<file path="src/rtl/cpu_pkg.sv">
// Shared definitions for the fetch/sequencing engine: opcodes, flow-control
// encodings, FSM states and instruction field positions.
package cpu_pkg;

   localparam int DEF_ADDR_W  = 8;
   localparam int DEF_INSTR_W = 16;
   localparam int DEF_DATA_W  = 16;

   localparam logic [3:0] OP_ADD    = 4'h0;
   localparam logic [3:0] OP_SUB    = 4'h1;
   localparam logic [3:0] OP_AND    = 4'h2;
   localparam logic [3:0] OP_OR     = 4'h3;
   localparam logic [3:0] OP_XOR    = 4'h4;
   localparam logic [3:0] OP_SLT    = 4'h5;
   localparam logic [3:0] OP_ADDI   = 4'h6;
   localparam logic [3:0] OP_LW     = 4'h7;
   localparam logic [3:0] OP_SW     = 4'h8;
   localparam logic [3:0] OP_BEQ    = 4'h9;
   localparam logic [3:0] OP_JI     = 4'hA;
   localparam logic [3:0] OP_JR     = 4'hB;
   localparam logic [3:0] OP_WR7SEG = 4'hC;
   localparam logic [3:0] OP_WRLEDS = 4'hD;
   localparam logic [3:0] OP_RDSW   = 4'hE;

   localparam logic [1:0] JIJR_NONE = 2'b00;
   localparam logic [1:0] JIJR_JR   = 2'b01;
   localparam logic [1:0] JIJR_JI   = 2'b10;

   localparam int OPC_MSB = 15;
   localparam int OPC_LSB = 12;
   localparam int RD_MSB  = 11;
   localparam int RD_LSB  = 8;
   localparam int RS_MSB  = 7;
   localparam int RS_LSB  = 4;
   localparam int OFF_MSB = 3;
   localparam int OFF_LSB = 0;
   localparam int JI_MSB  = 7;
   localparam int JI_LSB  = 0;

   typedef enum logic [2:0] {
      ST_IDLE    = 3'd0,
      ST_FETCH   = 3'd1,
      ST_DECODE  = 3'd2,
      ST_EXEC    = 3'd3,
      ST_IO_WAIT = 3'd4
   } state_t;

   function automatic logic [15:0] sext4(input logic [3:0] v);
      return {{12{v[3]}}, v};
   endfunction

endpackage

</file>
<file path="src/rtl/fetch_sequencer_if.sv">
// Bundle of ROM, decoder and peripheral signals around the fetch sequencer.
interface fetch_sequencer_if
   import cpu_pkg::*;
#(
   parameter int ADDR_W  = DEF_ADDR_W,
   parameter int INSTR_W = DEF_INSTR_W,
   parameter int DATA_W  = DEF_DATA_W
);
   logic               run_i;
   logic [ADDR_W-1:0]  imem_addr_o;
   logic [INSTR_W-1:0] imem_data_i;
   logic [INSTR_W-1:0] instr_o;
   logic [3:0]         opcode_o;
   logic               beq_i;
   logic [1:0]         jijr_i;
   logic               regwrite_i;
   logic               wr7seg_i;
   logic               wrleds_i;
   logic               zero_i;
   logic [DATA_W-1:0]  rs_data_i;
   logic               io_busy_i;
   logic               regwrite_o;
   logic               wr7seg_o;
   logic               wrleds_o;
   logic [ADDR_W-1:0]  pc_o;
   logic [2:0]         state_o;

   modport master (
      input  run_i, imem_data_i, beq_i, jijr_i, regwrite_i, wr7seg_i, wrleds_i,
             zero_i, rs_data_i, io_busy_i,
      output imem_addr_o, instr_o, opcode_o, regwrite_o, wr7seg_o, wrleds_o,
             pc_o, state_o
   );

   modport slave (
      output run_i, imem_data_i, beq_i, jijr_i, regwrite_i, wr7seg_i, wrleds_i,
             zero_i, rs_data_i, io_busy_i,
      input  imem_addr_o, instr_o, opcode_o, regwrite_o, wr7seg_o, wrleds_o,
             pc_o, state_o
   );
endinterface

</file>
<file path="src/rtl/fetch_sequencer_next_pc.sv">
// Combinational next-PC selection: Ji over Jr over taken BEQ over sequential.
module next_pc_calc
   import cpu_pkg::*;
#(
   parameter int ADDR_W = DEF_ADDR_W
) (
   input  logic [ADDR_W-1:0] pc,
   input  logic [7:0]        instr_lo,
   input  logic              beq,
   input  logic [1:0]        jijr,
   input  logic              zero,
   input  logic [ADDR_W-1:0] rs_data,
   output logic [ADDR_W-1:0] next_pc
);
   logic [ADDR_W-1:0] pc_inc_s;
   logic [15:0]       off_ext_s;

   assign pc_inc_s  = pc + ADDR_W'(1);
   assign off_ext_s = sext4(instr_lo[OFF_MSB:OFF_LSB]);

   // Lower-priority inputs may be x from the decoder, so they are only looked at when reached
   always_comb begin
      next_pc = pc_inc_s;
      if (jijr[1]) begin
         next_pc = ADDR_W'(instr_lo[JI_MSB:JI_LSB]);
      end else if (jijr[0]) begin
         next_pc = rs_data;
      end else if (beq && zero) begin
         next_pc = pc_inc_s + off_ext_s[ADDR_W-1:0];
      end else begin
         next_pc = pc_inc_s;
      end
   end
endmodule

</file>
<file path="src/rtl/fetch_sequencer.sv">
// Fetch/decode/execute sequencer: drives ROM address, holds IR, applies next-PC
// and turns decoder levels into one-cycle write strobes, stalling on busy I/O.
module fetch_sequencer
   import cpu_pkg::*;
#(
   parameter int ADDR_W  = DEF_ADDR_W,
   parameter int INSTR_W = DEF_INSTR_W,
   parameter int DATA_W  = DEF_DATA_W
) (
   input logic                clk,
   input logic                rst_n,
   fetch_sequencer_if.master  bus
);
   state_t             state_r;
   logic [ADDR_W-1:0]  pc_r;
   logic [INSTR_W-1:0] ir_r;
   logic [ADDR_W-1:0]  next_pc_s;
   logic               io_req_s;
   logic               commit_s;

   next_pc_calc #(.ADDR_W(ADDR_W)) u_next_pc (
      .pc       (pc_r),
      .instr_lo (ir_r[7:0]),
      .beq      (bus.beq_i),
      .jijr     (bus.jijr_i),
      .zero     (bus.zero_i),
      .rs_data  (bus.rs_data_i[ADDR_W-1:0]),
      .next_pc  (next_pc_s)
   );

   assign io_req_s = bus.wr7seg_i | bus.wrleds_i;

   // The instruction retires in EXEC unless it needs the busy peripheral, else when busy drops
   always_comb begin
      commit_s = 1'b0;
      case (state_r)
         ST_EXEC:    commit_s = ~(io_req_s & bus.io_busy_i);
         ST_IO_WAIT: commit_s = ~bus.io_busy_i;
         default:    commit_s = 1'b0;
      endcase
   end

   // Sequencer FSM with PC and instruction register
   always_ff @(posedge clk or negedge rst_n) begin
      if (!rst_n) begin
         state_r <= ST_IDLE;
         pc_r    <= {ADDR_W{1'b0}};
         ir_r    <= {INSTR_W{1'b0}};
      end else begin
         case (state_r)
            ST_IDLE: begin
               if (bus.run_i) state_r <= ST_FETCH;
               else           state_r <= ST_IDLE;
            end
            ST_FETCH: state_r <= ST_DECODE;
            ST_DECODE: begin
               ir_r    <= bus.imem_data_i;
               state_r <= ST_EXEC;
            end
            ST_EXEC, ST_IO_WAIT: begin
               if (commit_s) begin
                  pc_r    <= next_pc_s;
                  state_r <= bus.run_i ? ST_FETCH : ST_IDLE;
               end else begin
                  state_r <= ST_IO_WAIT;
               end
            end
            default: state_r <= ST_IDLE;
         endcase
      end
   end

   assign bus.imem_addr_o = pc_r;
   assign bus.pc_o        = pc_r;
   assign bus.instr_o     = ir_r;
   assign bus.opcode_o    = ir_r[OPC_MSB:OPC_LSB];
   assign bus.state_o     = state_r;
   assign bus.regwrite_o  = (state_r == ST_EXEC) & bus.regwrite_i;
   assign bus.wr7seg_o    = commit_s & bus.wr7seg_i;
   assign bus.wrleds_o    = commit_s & bus.wrleds_i;
endmodule

</file>
<file path="src/flat_wrapper.sv">
// flat-port wrapper written by rule: the top's interface ports become plain ports
module fetch_sequencer_flat import cpu_pkg::*;
#(
   parameter int ADDR_W  = DEF_ADDR_W,
   parameter int INSTR_W = DEF_INSTR_W,
   parameter int DATA_W  = DEF_DATA_W
)
  (clk, rst_n, bus_run_i, bus_imem_data_i, bus_beq_i, bus_jijr_i, bus_regwrite_i, bus_wr7seg_i, bus_wrleds_i, bus_zero_i, bus_rs_data_i, bus_io_busy_i, bus_imem_addr_o, bus_instr_o, bus_opcode_o, bus_regwrite_o, bus_wr7seg_o, bus_wrleds_o, bus_pc_o, bus_state_o);
  fetch_sequencer_if #(.ADDR_W(ADDR_W), .INSTR_W(INSTR_W), .DATA_W(DATA_W)) bus_i ();
  input logic clk;
  input logic rst_n;
  input wire logic [$bits(bus_i.run_i)-1:0] bus_run_i;
  input wire logic [$bits(bus_i.imem_data_i)-1:0] bus_imem_data_i;
  input wire logic [$bits(bus_i.beq_i)-1:0] bus_beq_i;
  input wire logic [$bits(bus_i.jijr_i)-1:0] bus_jijr_i;
  input wire logic [$bits(bus_i.regwrite_i)-1:0] bus_regwrite_i;
  input wire logic [$bits(bus_i.wr7seg_i)-1:0] bus_wr7seg_i;
  input wire logic [$bits(bus_i.wrleds_i)-1:0] bus_wrleds_i;
  input wire logic [$bits(bus_i.zero_i)-1:0] bus_zero_i;
  input wire logic [$bits(bus_i.rs_data_i)-1:0] bus_rs_data_i;
  input wire logic [$bits(bus_i.io_busy_i)-1:0] bus_io_busy_i;
  output wire logic [$bits(bus_i.imem_addr_o)-1:0] bus_imem_addr_o;
  output wire logic [$bits(bus_i.instr_o)-1:0] bus_instr_o;
  output wire logic [$bits(bus_i.opcode_o)-1:0] bus_opcode_o;
  output wire logic [$bits(bus_i.regwrite_o)-1:0] bus_regwrite_o;
  output wire logic [$bits(bus_i.wr7seg_o)-1:0] bus_wr7seg_o;
  output wire logic [$bits(bus_i.wrleds_o)-1:0] bus_wrleds_o;
  output wire logic [$bits(bus_i.pc_o)-1:0] bus_pc_o;
  output wire logic [$bits(bus_i.state_o)-1:0] bus_state_o;
  assign bus_i.run_i = bus_run_i;
  assign bus_i.imem_data_i = bus_imem_data_i;
  assign bus_i.beq_i = bus_beq_i;
  assign bus_i.jijr_i = bus_jijr_i;
  assign bus_i.regwrite_i = bus_regwrite_i;
  assign bus_i.wr7seg_i = bus_wr7seg_i;
  assign bus_i.wrleds_i = bus_wrleds_i;
  assign bus_i.zero_i = bus_zero_i;
  assign bus_i.rs_data_i = bus_rs_data_i;
  assign bus_i.io_busy_i = bus_io_busy_i;
  assign bus_imem_addr_o = bus_i.imem_addr_o;
  assign bus_instr_o = bus_i.instr_o;
  assign bus_opcode_o = bus_i.opcode_o;
  assign bus_regwrite_o = bus_i.regwrite_o;
  assign bus_wr7seg_o = bus_i.wr7seg_o;
  assign bus_wrleds_o = bus_i.wrleds_o;
  assign bus_pc_o = bus_i.pc_o;
  assign bus_state_o = bus_i.state_o;
  fetch_sequencer #(.ADDR_W(ADDR_W), .INSTR_W(INSTR_W), .DATA_W(DATA_W)) u_core (.clk(clk), .rst_n(rst_n), .bus(bus_i));
endmodule
</file>
<file path="config.mk">
export PLATFORM = ihp-sg13g2
export DESIGN_NAME = fetch_sequencer_flat
export DESIGN_NICKNAME = d
export VERILOG_FILES = /design/src/rtl/cpu_pkg.sv /design/src/rtl/fetch_sequencer_if.sv /design/src/rtl/fetch_sequencer_next_pc.sv /design/src/rtl/fetch_sequencer.sv /design/src/flat_wrapper.sv
export SDC_FILE = /design/constraint.sdc
export NUM_CORES = 1
export LEC_CHECK = 0
export BUFFER_PORTS_ARGS = -buffer_cell sg13g2_buf_2
export CAP_MARGIN = 20
export CORE_MARGIN = 20
export CORE_UTILIZATION = 50
export CTS_CLUSTER_SIZE = 4
export DETAILED_ROUTE_END_ITERATION = 10
export GPL_ROUTABILITY_DRIVEN = 1
export GPL_TIMING_DRIVEN = 1
export PLACE_DENSITY = 0.82
export REMOVE_ABC_BUFFERS = 1
export SLEW_MARGIN = 20
export SYNTH_ARGS = -nofsm -noshare
export SYNTH_HDL_FRONTEND = slang
export SYNTH_SLANG_ARGS = --single-unit
export TNS_END_PERCENT = 30
</file>
<file path="constraint.sdc">
create_clock -name clk -period 1.6 [get_ports clk]
set_input_delay 0.16 -clock clk [delete_from_list [all_inputs] [get_ports clk]]
set_output_delay 0.16 -clock clk [all_outputs]
set_load 0.02 [all_outputs]
</file>
# Word-level counts from Yosys, hierarchy flattened
# Index checks and enable logic that the tools add are counted.
dict set report totals {
  register_bits 27
  in_bits 43
  out_inout_bits 42
  wordCells 27
}
dict set report classes {
  addsub 2
  eq_ne 4
  mux 7
  bitwise_logic 7
  n_reduce_logical 4
}
# operator n
set op_table {}
lappend op_table {{8-bit 2-to-1 mux} 3}
lappend op_table {{3-bit one-hot mux with 4 select lines} 1}
lappend op_table {{8-bit by 1-bit adder with 8-bit output, second input constant} 1}
lappend op_table {{8-bit adder} 1}
lappend op_table {{3-bit by 2-bit equality test with 1-bit output, second input constant} 2}
lappend op_table {{1-bit bitwise AND} 4}
lappend op_table {{3-bit by 1-bit equality test with 1-bit output, second input constant} 1}
lappend op_table {{3-bit equality test, second input constant} 1}
lappend op_table {{3-bit zero test} 1}
lappend op_table {{3-bit 2-to-1 mux} 1}
lappend op_table {{1-bit NOT} 2}
lappend op_table {{1-bit one-hot mux with 2 select lines} 1}
lappend op_table {{2-bit AND reduction} 1}
lappend op_table {{2-bit OR reduction} 1}
lappend op_table {{1-bit logical AND} 1}
lappend op_table {{1-bit 2-to-1 mux} 1}
lappend op_table {{1-bit bitwise OR} 1}

# Depth between registers and ports, before layout
# Gate-level depths: netlist (run 1).
dict set report depth {
  depth_word 6
  depth_mapped 9
  ltp_nobuf 6
}

# By module
# A second synthesis (run 1) with hierarchy kept.
dict set report hier_totals {
  cells_unflattened 207
  area_unflattened_um2 3454.5
}
# module instances cells_each area_per_inst_um2 seq_area_each_um2
set modules_own_cells {}
lappend modules_own_cells {fetch_sequencer 1 88 2148.2 1322.7}
lappend modules_own_cells {next_pc_calc 1 119 1306.3 0.0}

# Worst setup path before layout (run 1)
# Ideal clock, no wire load.
dict set report synth_path {
  path_kind {register to register}
  start {register u_core.pc_r[0] (netlist: u_core.bus.imem_addr_o[0])}
  end {register u_core.pc_r[7] (netlist: u_core.bus.imem_addr_o[7])}
  setup_time_ps 123
  arrival_ps 1169
  required_ps 1477
  setup_slack_ps 308
  path_stages_with_launch 10
  n_path_buf 3
  synth_period_minus_slack_ps 1292
  cell_sequence {dfrbpq_1 -> buf_8 -> and3_1 -> buf_4 -> buf_2 -> nand2_1 -> nor3_1 -> nand4_1 -> a21oi_1 -> nor4_2}
}
dict set report synth_via {
  elab_chain_len 5
}
# item line_no
set synth_lines {}
lappend synth_lines {{start: declaration} fetch_sequencer.sv:15} ;# logic [ADDR_W-1:0] pc_r;
lappend synth_lines {{start signal: assignment} fetch_sequencer.sv:47} ;# pc_r <= {ADDR_W{1'b0}};
lappend synth_lines {{start signal: assignment} fetch_sequencer.sv:62} ;# pc_r <= next_pc_s;
lappend synth_lines {{8-bit by 1-bit adder with 8-bit output (*)} fetch_sequencer_next_pc.sv:18} ;# assign pc_inc_s = pc + ADDR_W'(1);
lappend synth_lines {{8-bit adder} fetch_sequencer_next_pc.sv:29} ;# next_pc = pc_inc_s + off_ext_s[ADDR_W-1:0];
lappend synth_lines {{8-bit 2-to-1 mux (*)} fetch_sequencer_next_pc.sv:28} ;# end else if (beq && zero) begin
lappend synth_lines {{8-bit 2-to-1 mux (*)} fetch_sequencer_next_pc.sv:26} ;# end else if (jijr[0]) begin
lappend synth_lines {{8-bit 2-to-1 mux (*)} fetch_sequencer_next_pc.sv:24} ;# if (jijr[1]) begin
# Every way passes the cells marked *; elsewhere a longest branch is shown, timed or not.
# A chain may end at the register's enable or synchronous reset.

# Worst setup path after layout (run 1)
dict set report layout_path {
  start {register u_core.state_r[1] (netlist: u_core.bus.state_o[1])}
  end {output bus_wrleds_o}
}
dict set report layout_via {
  elab_chain_len 3
  elab_cells_between_ends 4
  classes_between {eq/ne (2); mux (1); bitwise (1)}
}
# item line_no
set layout_lines {}
lappend layout_lines {{start: declaration} fetch_sequencer.sv:14} ;# state_t state_r;
lappend layout_lines {{start signal: assignment} fetch_sequencer.sv:63} ;# state_r <= bus.run_i ? ST_FETCH : ST_IDLE;
lappend layout_lines {{3-bit equality test or 3-bit by 2-bit equality test with 1-bit output (tied branches)} fetch_sequencer.sv:36} ;# case (state_r)
lappend layout_lines {{1-bit one-hot mux with 2 select lines (*)} fetch_sequencer.sv:36}
lappend layout_lines {{1-bit bitwise AND (*)} fetch_sequencer.sv:80} ;# assign bus.wrleds_o = commit_s & bus.wrleds_i;
lappend layout_lines {{end: declaration} flat_wrapper.sv:27} ;# output wire logic [$bits(bus_i.wrleds_o)-1:0] bus_wrleds_o;
# Marked as above.

==> results.py, run 1 <==
metrics = {
    "global_routing": {
        "grt_pass1_vias": 1913,
        "overflow": 0,
        "grt_max_degree": 9,
        "grt_first_pass_wirelength_um": 12300,
        "gr-usage-all-layers": 0.0768,
        "antenna_found_initial": 0,
    },
    "worst_setup_path": {
        "critPathSlowestCell": "dfrbpq_1",
        "r2r_end": "u_core.bus.imem_addr_o[7]",
        "cp-start-kind": "register",
        "crit_chain": "nor2b_1 -> and2_1 -> a21o_1 -> and2_1 -> buf_2",
        "required_ns": 1.44,
        "critPathBufInv": 1,
        "cp_data_arrival_time_ns": 1.21,
        "crit_path_max_incr_delay_ns": 0.25,
        "crit_family": "simple AND/OR/NAND/NOR gates",
        "cp-end-kind": "output pin",
        "worst-path-max-fanout": 8,
        "critical_path_class": "reg -> out",
        "r2r_setup_slack_ns": 0.23,
        "r2r.worst_path.cells": 7,
        "r2r-start": "u_core.bus.imem_addr_o[1]",
        "cp_common_cell": "and2_1",
    },
    "hold_path": {
        "min_from": "bus_io_busy_i",
        "hold_end": "u_core.bus.state_o[2]",
        "holdPathStages": 2,
        "hold_class": "in -> reg",
    },
    "run": {
        "drv_cap": 0,
    },
    "floorplanning": {
        "ioPinCount": 85,
        "well_tap_count": 0,
        "dieArea_um2": 14900,
        "die_h_um": 122,
        "fp-row-count": 20,
        "initial_core_util": 0.545,
        "die_width_um": 122,
        "core_area_um2": 6170,
    },
    "place": {
        "pre_cts_slack_ns": 0.258,
        "dp_hpwl_um": 6550,
        "place_area_um2": 3980,
        "gp_congestion": 0.573,
        "portBuffers": 76,
    },
    "timing": {
        "slew_violations": 0,
        "holdWs_ns": 0.124,
        "final.period_utilization": 0.857,
        "rsz0062_at_grt": "no",
        "hold_viol_final": 0,
        "tightestPinTransition_ns": 0.241,
        "max_freq_ghz": 0.730,
        "setup_tns_ns": 0,
        "period_minus_slack_ns": 1.37,
        "drv_fanout": 0,
        "setup_slack_ns": 0.229,
        "finalSetupViolCount": 0,
        "fin_skew_ns": 0.00759,
        "relSlewSlack": 0.904,
    },
    "finish": {
        "drive_gt1_frac": 0.284,
        "nNetsFinal": 347,
        "antenna_cells": 0,
        "layout_common_cells": "buf_2 (78), dfrbpq_1 (27), mux2_1 (21)",
        "final_cell_area_um2": 4060,
        "layout_commonest_cell": "buf_2",
        "area_growth_syn_to_layout_pct": 20.8,
    },
    "clock_tree": {
        "cts_setup_buffers": 0,
        "insertion_delay_ns": 0.20,
        "root_buffer": "buf_4",
        "cts.sinks": 27,
        "cts_made_buffers": 5,
        "h-tree-depth": 2,
        "tritoncts": "built",
        "cts.clk_slew.worst_paths_ns": 0.05,
        "hold_buffers": 0,
        "cts.path.max_buffers": 2,
        "cts_resized": 0,
    },
    "synthesis": {
        "syn_area_um2": 3360,
        "synth_ff_type": "dfrbpq_1",
        "synthTopCellsByArea": "dfrbpq_1 (39%), mux2_1 (11%), o21ai_1 (4.6%)",
        "yosysUniqueCellTypes": 29,
        "yosysWarnings": 1,
        "yosysSeqAreaShare": 0.394,
        "synthCells": 225,
        "syn_area_per_cell_um2": 14.9,
        "synth-seq-cells": 27,
        "synth_top_area_share": 0.394,
        "yosysTopAreaCell": "dfrbpq_1",
    },
    "status": {
        "outcome": "complete, no violations",
    },
    "detailed_routing": {
        "routed_wl_um": 8030,
        "final_antenna_net_count": 0,
        "route.detailed.drc": 0,
        "dr.first_iter.drc_count": 119,
        "via_per_inst": 6.18,
        "num_vias": 1872,
        "firstDrtPassIters": 4,
        "wl_per_cell_um": 26.5,
    },
    "pwr": {
        "p_clk_frac": 0.073,
        "power_per_cell_area_nw_per_um2": 882,
        "power_frac_seq": 0.442,
        "vdd_drop_max_mv": 6.16,
        "switchingPower_w": 0.00133,
        "internal_power_w": 0.00225,
        "p_sw_frac": 0.371,
        "combPwrFrac": 0.485,
        "p_leak_nw": 158,
    },
}
registers in the layout, indices dropped and copies added (netlist names):
register	cells
u_core.bus.state_o	3
u_core.bus.instr_o	16
u_core.bus.imem_addr_o	8
synth_stat cells, drive strengths merged (8+ instances only):
cell type / number
a21oi: 12
a22oi: 10
and2: 9
buf: 23
dfrbpq: 27
inv: 10
mux2: 21
nand2: 19
nor2: 17
nor2b: 8
nor3: 9
o21ai: 17
per-stage QoR:
stage	instances	util	total power [W]
after floorplan	202	-	0.00266
after global placement	297	0.646	0.00327
after detailed placement	297	0.646	0.00334
after CTS	303	0.658	0.00359
after global routing	303	0.658	0.00379
final	303	0.658	0.00358
layout make-up:
class                   instances  area [µm²]
clock buffers                   5        72.6
clock inverters                 1        5.44
fillers                       302        2110
inverters                      10        54.4
multi-input cells             165        1770
flip-flops and latches         27        1320
repair buffers                 95         831
kinds of logic (layout without fill, tap and decap cells):
logic type,Yosys count,count (layout),synth area share
DFF,27,27,0.394
xor gates and xnor gates,2,2,0.00864
muxes,21,21,0.113
and+or+nand+nor,94,94,0.259
buffers and inverters,33,111,0.0783
AOI/OAI and AO/OA,48,48,0.147
power by group through the flow:
stage,logic [W],clock network [W],registers (W)
finish,0.00174,0.000260,0.00158
global route,0.00189,0.000283,0.00162
CTS,0.00175,0.000261,0.00159
detailed placement,0.00175,0,0.00159
global placement,0.00168,0,0.00158
floorplan,0.000836,0,0.00182
metal layers:
metal	up-vias	routed length, µm	track usage
Metal2	822	4030	0.196
Metal3	76	3690	0.120
Metal4	6	297	0
Metal1	968	-	-
Metal5	-	20	0
worst max path at each step:
| stage | from | endpoint | depth (start not counted) |
|---|---|---|---|
| 2_1_floorplan | u_core.bus.imem_addr_o[0] | u_core.bus.imem_addr_o[5] | 6 |
| 3_3_place_gp | u_core.bus.imem_addr_o[1] | u_core.bus.imem_addr_o[7] | 7 |
| 3_5_place_dp | u_core.bus.imem_addr_o[2] | u_core.bus.imem_addr_o[7] | 7 |
| 4_1_cts | u_core.bus.state_o[1] | bus_wrleds_o | 5 |
| 5_1_grt | u_core.bus.state_o[1] | bus_wrleds_o | 5 |
| 6_report | u_core.bus.state_o[1] | bus_wrleds_o | 5 |
Power figures use the tool's default switching activity.
==> run 2, diff against run 1 <==
==> constraint.sdc (replaced) <==
create_clock -name clk -period 1.4 [get_ports clk]
set_input_delay 0.14 -clock clk [delete_from_list [all_inputs] [get_ports clk]]
set_output_delay 0.14 -clock clk [all_outputs]
set_load 0.02 [all_outputs]
==> results.py, run 2 (synthesis gave the netlist of run 1 again) <==
metrics = {
    "worst_setup_path": {
        "cp-end-kind": "register",
        "critical_path_class": "reg -> reg",
        "crit_family": "simple AND/OR/NAND/NOR gates",
        "critPathSlowestCell": "dfrbpq_1",
        "crit_path_max_incr_delay_ns": 0.24,
        "crit_chain": "nor4_1 -> or4_1 -> o21ai_1 -> a221oi_1 -> or3_1 -> nand3_1",
        "required_ns": 1.47,
        "r2r_setup_slack_ns": 0.1,
        "cp-start-kind": "register",
        "critPathBufInv": 0,
        "worst-path-max-fanout": 7,
        "cp_data_arrival_time_ns": 1.37,
    },
    "timing": {
        "rsz0062_at_grt": "yes",
        "tightestPinTransition_ns": 0.248,
        "max_freq_ghz": 0.769,
        "period_minus_slack_ns": 1.30,
        "drv_fanout": 0,
        "setup_slack_ns": 0.100,
        "fin_skew_ns": 0.00688,
        "hold_viol_final": 0,
        "setup_tns_ns": 0,
        "final.period_utilization": 0.929,
        "finalSetupViolCount": 0,
        "slew_violations": 0,
        "relSlewSlack": 0.901,
    },
    "clock_tree": {
        "h-tree-depth": 2,
        "cts.path.max_buffers": 2,
        "cts.sinks": 27,
        "root_buffer": "buf_4",
        "insertion_delay_ns": 0.19,
        "tritoncts": "built",
        "hold_buffers": 0,
        "cts_made_buffers": 5,
        "cts.clk_slew.worst_paths_ns": 0.05,
    },
    "hold_path": {
        "hold_class": "in -> reg",
    },
    "place": {
        "gp_congestion": 0.575,
        "dp_hpwl_um": 6470,
        "pre_cts_slack_ns": 0.0703,
        "portBuffers": 76,
    },
    "status": {
        "outcome": "complete, no violations",
    },
    "detailed_routing": {
        "wl_per_cell_um": 24.9,
        "firstDrtPassIters": 4,
        "dr.first_iter.drc_count": 99,
        "route.detailed.drc": 0,
        "num_vias": 1831,
        "final_antenna_net_count": 0,
        "routed_wl_um": 7710,
        "via_per_inst": 5.91,
    },
    "floorplanning": {
        "well_tap_count": 0,
        "dieArea_um2": 14900,
        "fp-row-count": 20,
        "initial_core_util": 0.545,
        "core_area_um2": 6170,
        "ioPinCount": 85,
        "die_width_um": 122,
        "die_h_um": 122,
    },
    "finish": {
        "layout_commonest_cell": "buf_2",
        "area_growth_syn_to_layout_pct": 23.1,
        "seqCellArea_um2": 1330,
        "multi_input_area_um2": 1780,
        "largest_reg_flops": 16,
        "antenna_cells": 0,
        "fillers": 313,
        "drive_gt1_frac": 0.297,
        "layout_common_cells": "buf_2 (79), dfrbpq_1 (25), buf_1 (22)",
        "nNetsFinal": 354,
    },
    "global_routing": {
        "grt_pass1_vias": 1863,
        "grt_first_pass_wirelength_um": 11700,
        "use_metal3": 0.122,
        "overflow": 0,
        "use_metal2": 0.174,
        "use_metal4": 0,
        "gr-usage-all-layers": 0.0727,
        "antenna_found_initial": 0,
        "gr-max-usage-layer": "Metal2",
        "grt_max_degree": 9,
    },
    "run": {
        "drv_cap": 0,
    },
    "pwr": {
        "vdd_drop_max_mv": 9.39,
        "power_per_cell_area_nw_per_um2": 999,
        "p_leak_nw": 152,
    },
}
## run 2: power by group
| group | switching [W] | internal [W] |
|---|---|---|
| clock | 0.000154 | 0.000134 |
| combinational | 0.00111 | 0.000944 |
| sequential | 0.000234 | 0.00155 |
| total | 0.00150 | 0.00263 |
## run 2: what timing repair did
| item | 4_1_cts | 5_1_grt |
|---|---|---|
| resized for setup | 0 | 5 |
| hold endpoints to repair | 0 | 0 |
| setup buffers | 0 | 1 |
| setup endpoints to repair | 0 | 5 |
## run 2: layout make-up
type                            count  share of cell area
Clock inverter                      1             0.00132
Sequential cell                    27               0.321
Clock buffer                        5              0.0176
Multi-Input combinational cell    165               0.430
Timing Repair Buffer              102               0.218
Inverter                           10              0.0132
## run 2: path summary, 6_finish.rpt
kind	startpoint	endpoint	depth (start not counted)
min in group asynchronous	rst_n	u_core.bus.instr_o[12]	1
setup reg to reg	u_core.bus.instr_o[1]	u_core.bus.imem_addr_o[5]	6
hold / removal	bus_imem_data_i[7]	u_core.bus.instr_o[7]	3
max in group asynchronous	rst_n	u_core.bus.instr_o[1]	2
setup / recovery	u_core.bus.instr_o[1]	u_core.bus.imem_addr_o[5]	6
hold reg to reg	u_core.bus.instr_o[11]	u_core.bus.instr_o[11]	1
## run 2: layer usage
layer | routed length [µm] | vias up
Metal1 | - | 982
Metal2 | 3890 | 813
Metal3 | 3650 | 36
Metal4 | 171 | 0
Metal5 | 0 | -
## run 2: stage by stage
step                power [W]  cell area, µm²  hold WS (ns)  std cells  utilization
floorplan             0.00304            3150         0.230        202            -
global placement      0.00378            4040         0.303        303        0.655
detailed placement    0.00384            4040         0.305        303        0.655
CTS                   0.00412            4120         0.100        309        0.668
global route          0.00437            4140         0.111        310        0.670
finish                0.00413            4140         0.109        310        0.670
## run 2: worst min-delay path, delay by kind of cell
| kind | cells | cell delay (ns) |
|---|---|---|
| buf+inv | 1 | 0.06 |
| simple gates | 1 | 0.03 |
| compound gates | 1 | 0.04 |
==> run 3, diff against run 2 <==
--- a/config.mk
+++ b/config.mk
@@ -14,7 +14,6 @@
 export GPL_ROUTABILITY_DRIVEN = 1
 export GPL_TIMING_DRIVEN = 1
 export PLACE_DENSITY = 0.82
-export REMOVE_ABC_BUFFERS = 1
 export SLEW_MARGIN = 20
 export SYNTH_ARGS = -nofsm -noshare
 export SYNTH_HDL_FRONTEND = slang
==> constraint.sdc (replaced) <==
create_clock -name clk -period 1.2 [get_ports clk]
set_input_delay 0.12 -clock clk [delete_from_list [all_inputs] [get_ports clk]]
set_output_delay 0.12 -clock clk [all_outputs]
set_load 0.02 [all_outputs]
==> results.py, run 3 (synthesis gave the netlist of run 1 again) <==
metrics = {
    "status": {
        "outcome": "finished with violations",
        "violations": "setup timing",
    },
    "floorplanning": {
        "die_width_um": 122,
        "ioPinCount": 85,
        "dieArea_um2": 14900,
        "initial_core_util": 0.545,
        "die_h_um": 122,
        "fp-row-count": 20,
        "core_area_um2": 6170,
        "well_tap_count": 0,
    },
    "finish": {
        "drive_gt1_frac": 0.328,
        "layout_commonest_cell": "buf_2",
        "final_cell_area_um2": 4480,
        "largest_reg_flops": 16,
        "nNetsFinal": 386,
        "antenna_cells": 0,
        "utilization": 0.726,
        "final_cells": 344,
        "fillers": 280,
        "area_growth_syn_to_layout_pct": 33.3,
        "layout_common_cells": "buf_2 (83), buf_1 (51), mux2_1 (21)",
    },
    "worst_setup_path": {
        "r2r-start": "u_core.bus.imem_addr_o[0]",
        "cp-end-kind": "register",
        "critPathSlowestCell": "dfrbpq_2",
        "crit_chain": "and3_2 -> or4_1 -> buf_2 -> buf_1 -> o21ai_1 -> o21ai_1 -> a221oi_1 -> a221oi_1",
        "crit_path_max_incr_delay_ns": 0.21,
        "crit_family": "compound AO/OA/AOI/OAI gates",
        "critPathBufInv": 2,
        "worst-path-max-fanout": 5,
        "r2r_end": "u_core.bus.imem_addr_o[4]",
        "cp_data_arrival_time_ns": 1.30,
        "r2r_setup_slack_ns": -0.03,
        "cp-start-kind": "register",
        "r2r.worst_path.cells": 8,
        "required_ns": 1.27,
        "critical_path_class": "reg -> reg",
    },
    "place": {
        "portBuffers": 76,
        "gp_congestion": 0.546,
        "dp_hpwl_um": 7070,
        "place_area_um2": 4190,
        "dp.cells": 322,
        "pre_cts_slack_ns": -0.0525,
    },
    "synthesis": {
        "syn_nets": 268,
    },
    "detailed_routing": {
        "route.detailed.drc": 0,
        "wl_per_cell_um": 25.5,
        "routed_wl_um": 8770,
        "dr.first_iter.drc_count": 164,
        "firstDrtPassIters": 4,
        "via_per_inst": 6.00,
        "num_vias": 2065,
        "final_antenna_net_count": 0,
    },
    "hold_path": {
        "hold_class": "in -> reg",
        "hold_end": "u_core.bus.instr_o[3]",
        "holdPathStages": 3,
        "min_from": "bus_imem_data_i[3]",
    },
    "timing": {
        "max_freq_ghz": 0.813,
        "final.period_utilization": 1.03,
        "period_minus_slack_ns": 1.23,
        "hold_viol_final": 0,
        "fin_skew_ns": 0.00686,
        "slew_violations": 0,
        "setup_slack_ns": -0.0303,
        "drv_fanout": 0,
        "finalSetupViolCount": 4,
        "relSlewSlack": 0.889,
        "tightestPinTransition_ns": 0.278,
        "rsz0062_at_grt": "yes",
    },
    "clock_tree": {
        "cts.path.max_buffers": 2,
        "h-tree-depth": 2,
        "hold_buffers": 0,
        "tritoncts": "built",
        "cts_made_buffers": 5,
        "insertion_delay_ns": 0.20,
        "root_buffer": "buf_4",
        "cts.clk_slew.worst_paths_ns": 0.05,
        "cts.sinks": 27,
    },
    "pwr": {
        "vdd_drop_max_mv": 11.8,
        "switchingPower_w": 0.00193,
        "power_per_cell_area_nw_per_um2": 1170,
        "p_leak_nw": 137,
        "internal_power_w": 0.00332,
        "p_sw_frac": 0.367,
        "p_clk_frac": 0.069,
        "combPwrFrac": 0.530,
        "power_frac_seq": 0.401,
    },
    "global_routing": {
        "grt_first_pass_wirelength_um": 13100,
        "gr-usage-all-layers": 0.0794,
        "grt_pass1_vias": 2023,
        "grt_max_degree": 9,
        "overflow": 0,
        "antenna_found_initial": 0,
    },
    "run": {
        "drv_cap": 0,
    },
}
-- run 3: cell count changes in the layout (fill, tap and decap cells not counted), sizes merged --
cell,before,now
buf,107,141
-- run 3: area by class of cell --
cell class	count	area (µm²)	share of cell area
Inverter	10	54.4	0.0122
Clock buffer	7	87.1	0.0194
Clock inverter	1	5.44	0.00122
Multi-Input combinational cell	165	1840	0.411
Sequential cell	27	1340	0.299
Timing Repair Buffer	134	1160	0.258
-- run 3: stage by stage --
stage	power (W)	setup TNS [ns]	hold slack, ns
detailed placement	0.00464	-0.0752	0.295
floorplan	0.00373	-0.0262	0.210
finish	0.00525	-0.0839	0.0908
global placement	0.00456	-0.0169	0.280
global route	0.00556	-0.552	0.0858
CTS	0.00511	-0.0324	0.0835
-- run 3: what timing repair did --
action                     CTS  global route
resized for setup            9            12
pin swaps                    9             7
setup buffers                8             6
setup endpoints to repair    6             9
-- run 3: worst max path at each step --
| stage | from | endpoint | slack, ns | cells after the start |
|---|---|---|---|---|
| 6_report | u_core.bus.imem_addr_o[0] | u_core.bus.imem_addr_o[4] | -0.03 | 8 |
| 5_1_grt | u_core.bus.instr_o[2] | u_core.bus.imem_addr_o[4] | -0.12 | 8 |
| 4_1_cts | u_core.bus.imem_addr_o[0] | u_core.bus.imem_addr_o[3] | -0.01 | 7 |
| 3_5_place_dp | u_core.bus.imem_addr_o[0] | u_core.bus.imem_addr_o[5] | -0.05 | 6 |
| 3_3_place_gp | u_core.bus.instr_o[2] | u_core.bus.imem_addr_o[5] | -0.02 | 6 |
| 2_1_floorplan | u_core.bus.imem_addr_o[0] | u_core.bus.imem_addr_o[7] | -0.01 | 9 |
-- run 3: power by group through the flow --
stage / logic [W] / clock network (W) / registers (W)
after detailed placement: 0.00254 / 0 / 0.00209
after floorplan: 0.00142 / 0 / 0.00231
after global placement: 0.00248 / 0 / 0.00208
final: 0.00278 / 0.000364 / 0.00210
after CTS: 0.00265 / 0.000371 / 0.00209
after global routing: 0.00301 / 0.000404 / 0.00214
-- run 3: routing by layer --
layer	GRT usage	share of wire	wire (µm)	up-vias
Metal4	0.000976	0.045	394	0
Metal2	0.217	0.56	4930	925
Metal3	0.113	0.39	3450	90
Metal5	0	0	0	-
Metal1	-	-	-	1050
-- run 3: worst reg2reg max path, stage delays in order, from the launching register on --
cell and delay, ns:
dfrbpq_2 0.21, and3_2 0.12, or4_1 0.20, buf_2 0.10
buf_1 0.07, o21ai_1 0.11, o21ai_1 0.07, a221oi_1 0.16
a221oi_1 0.07
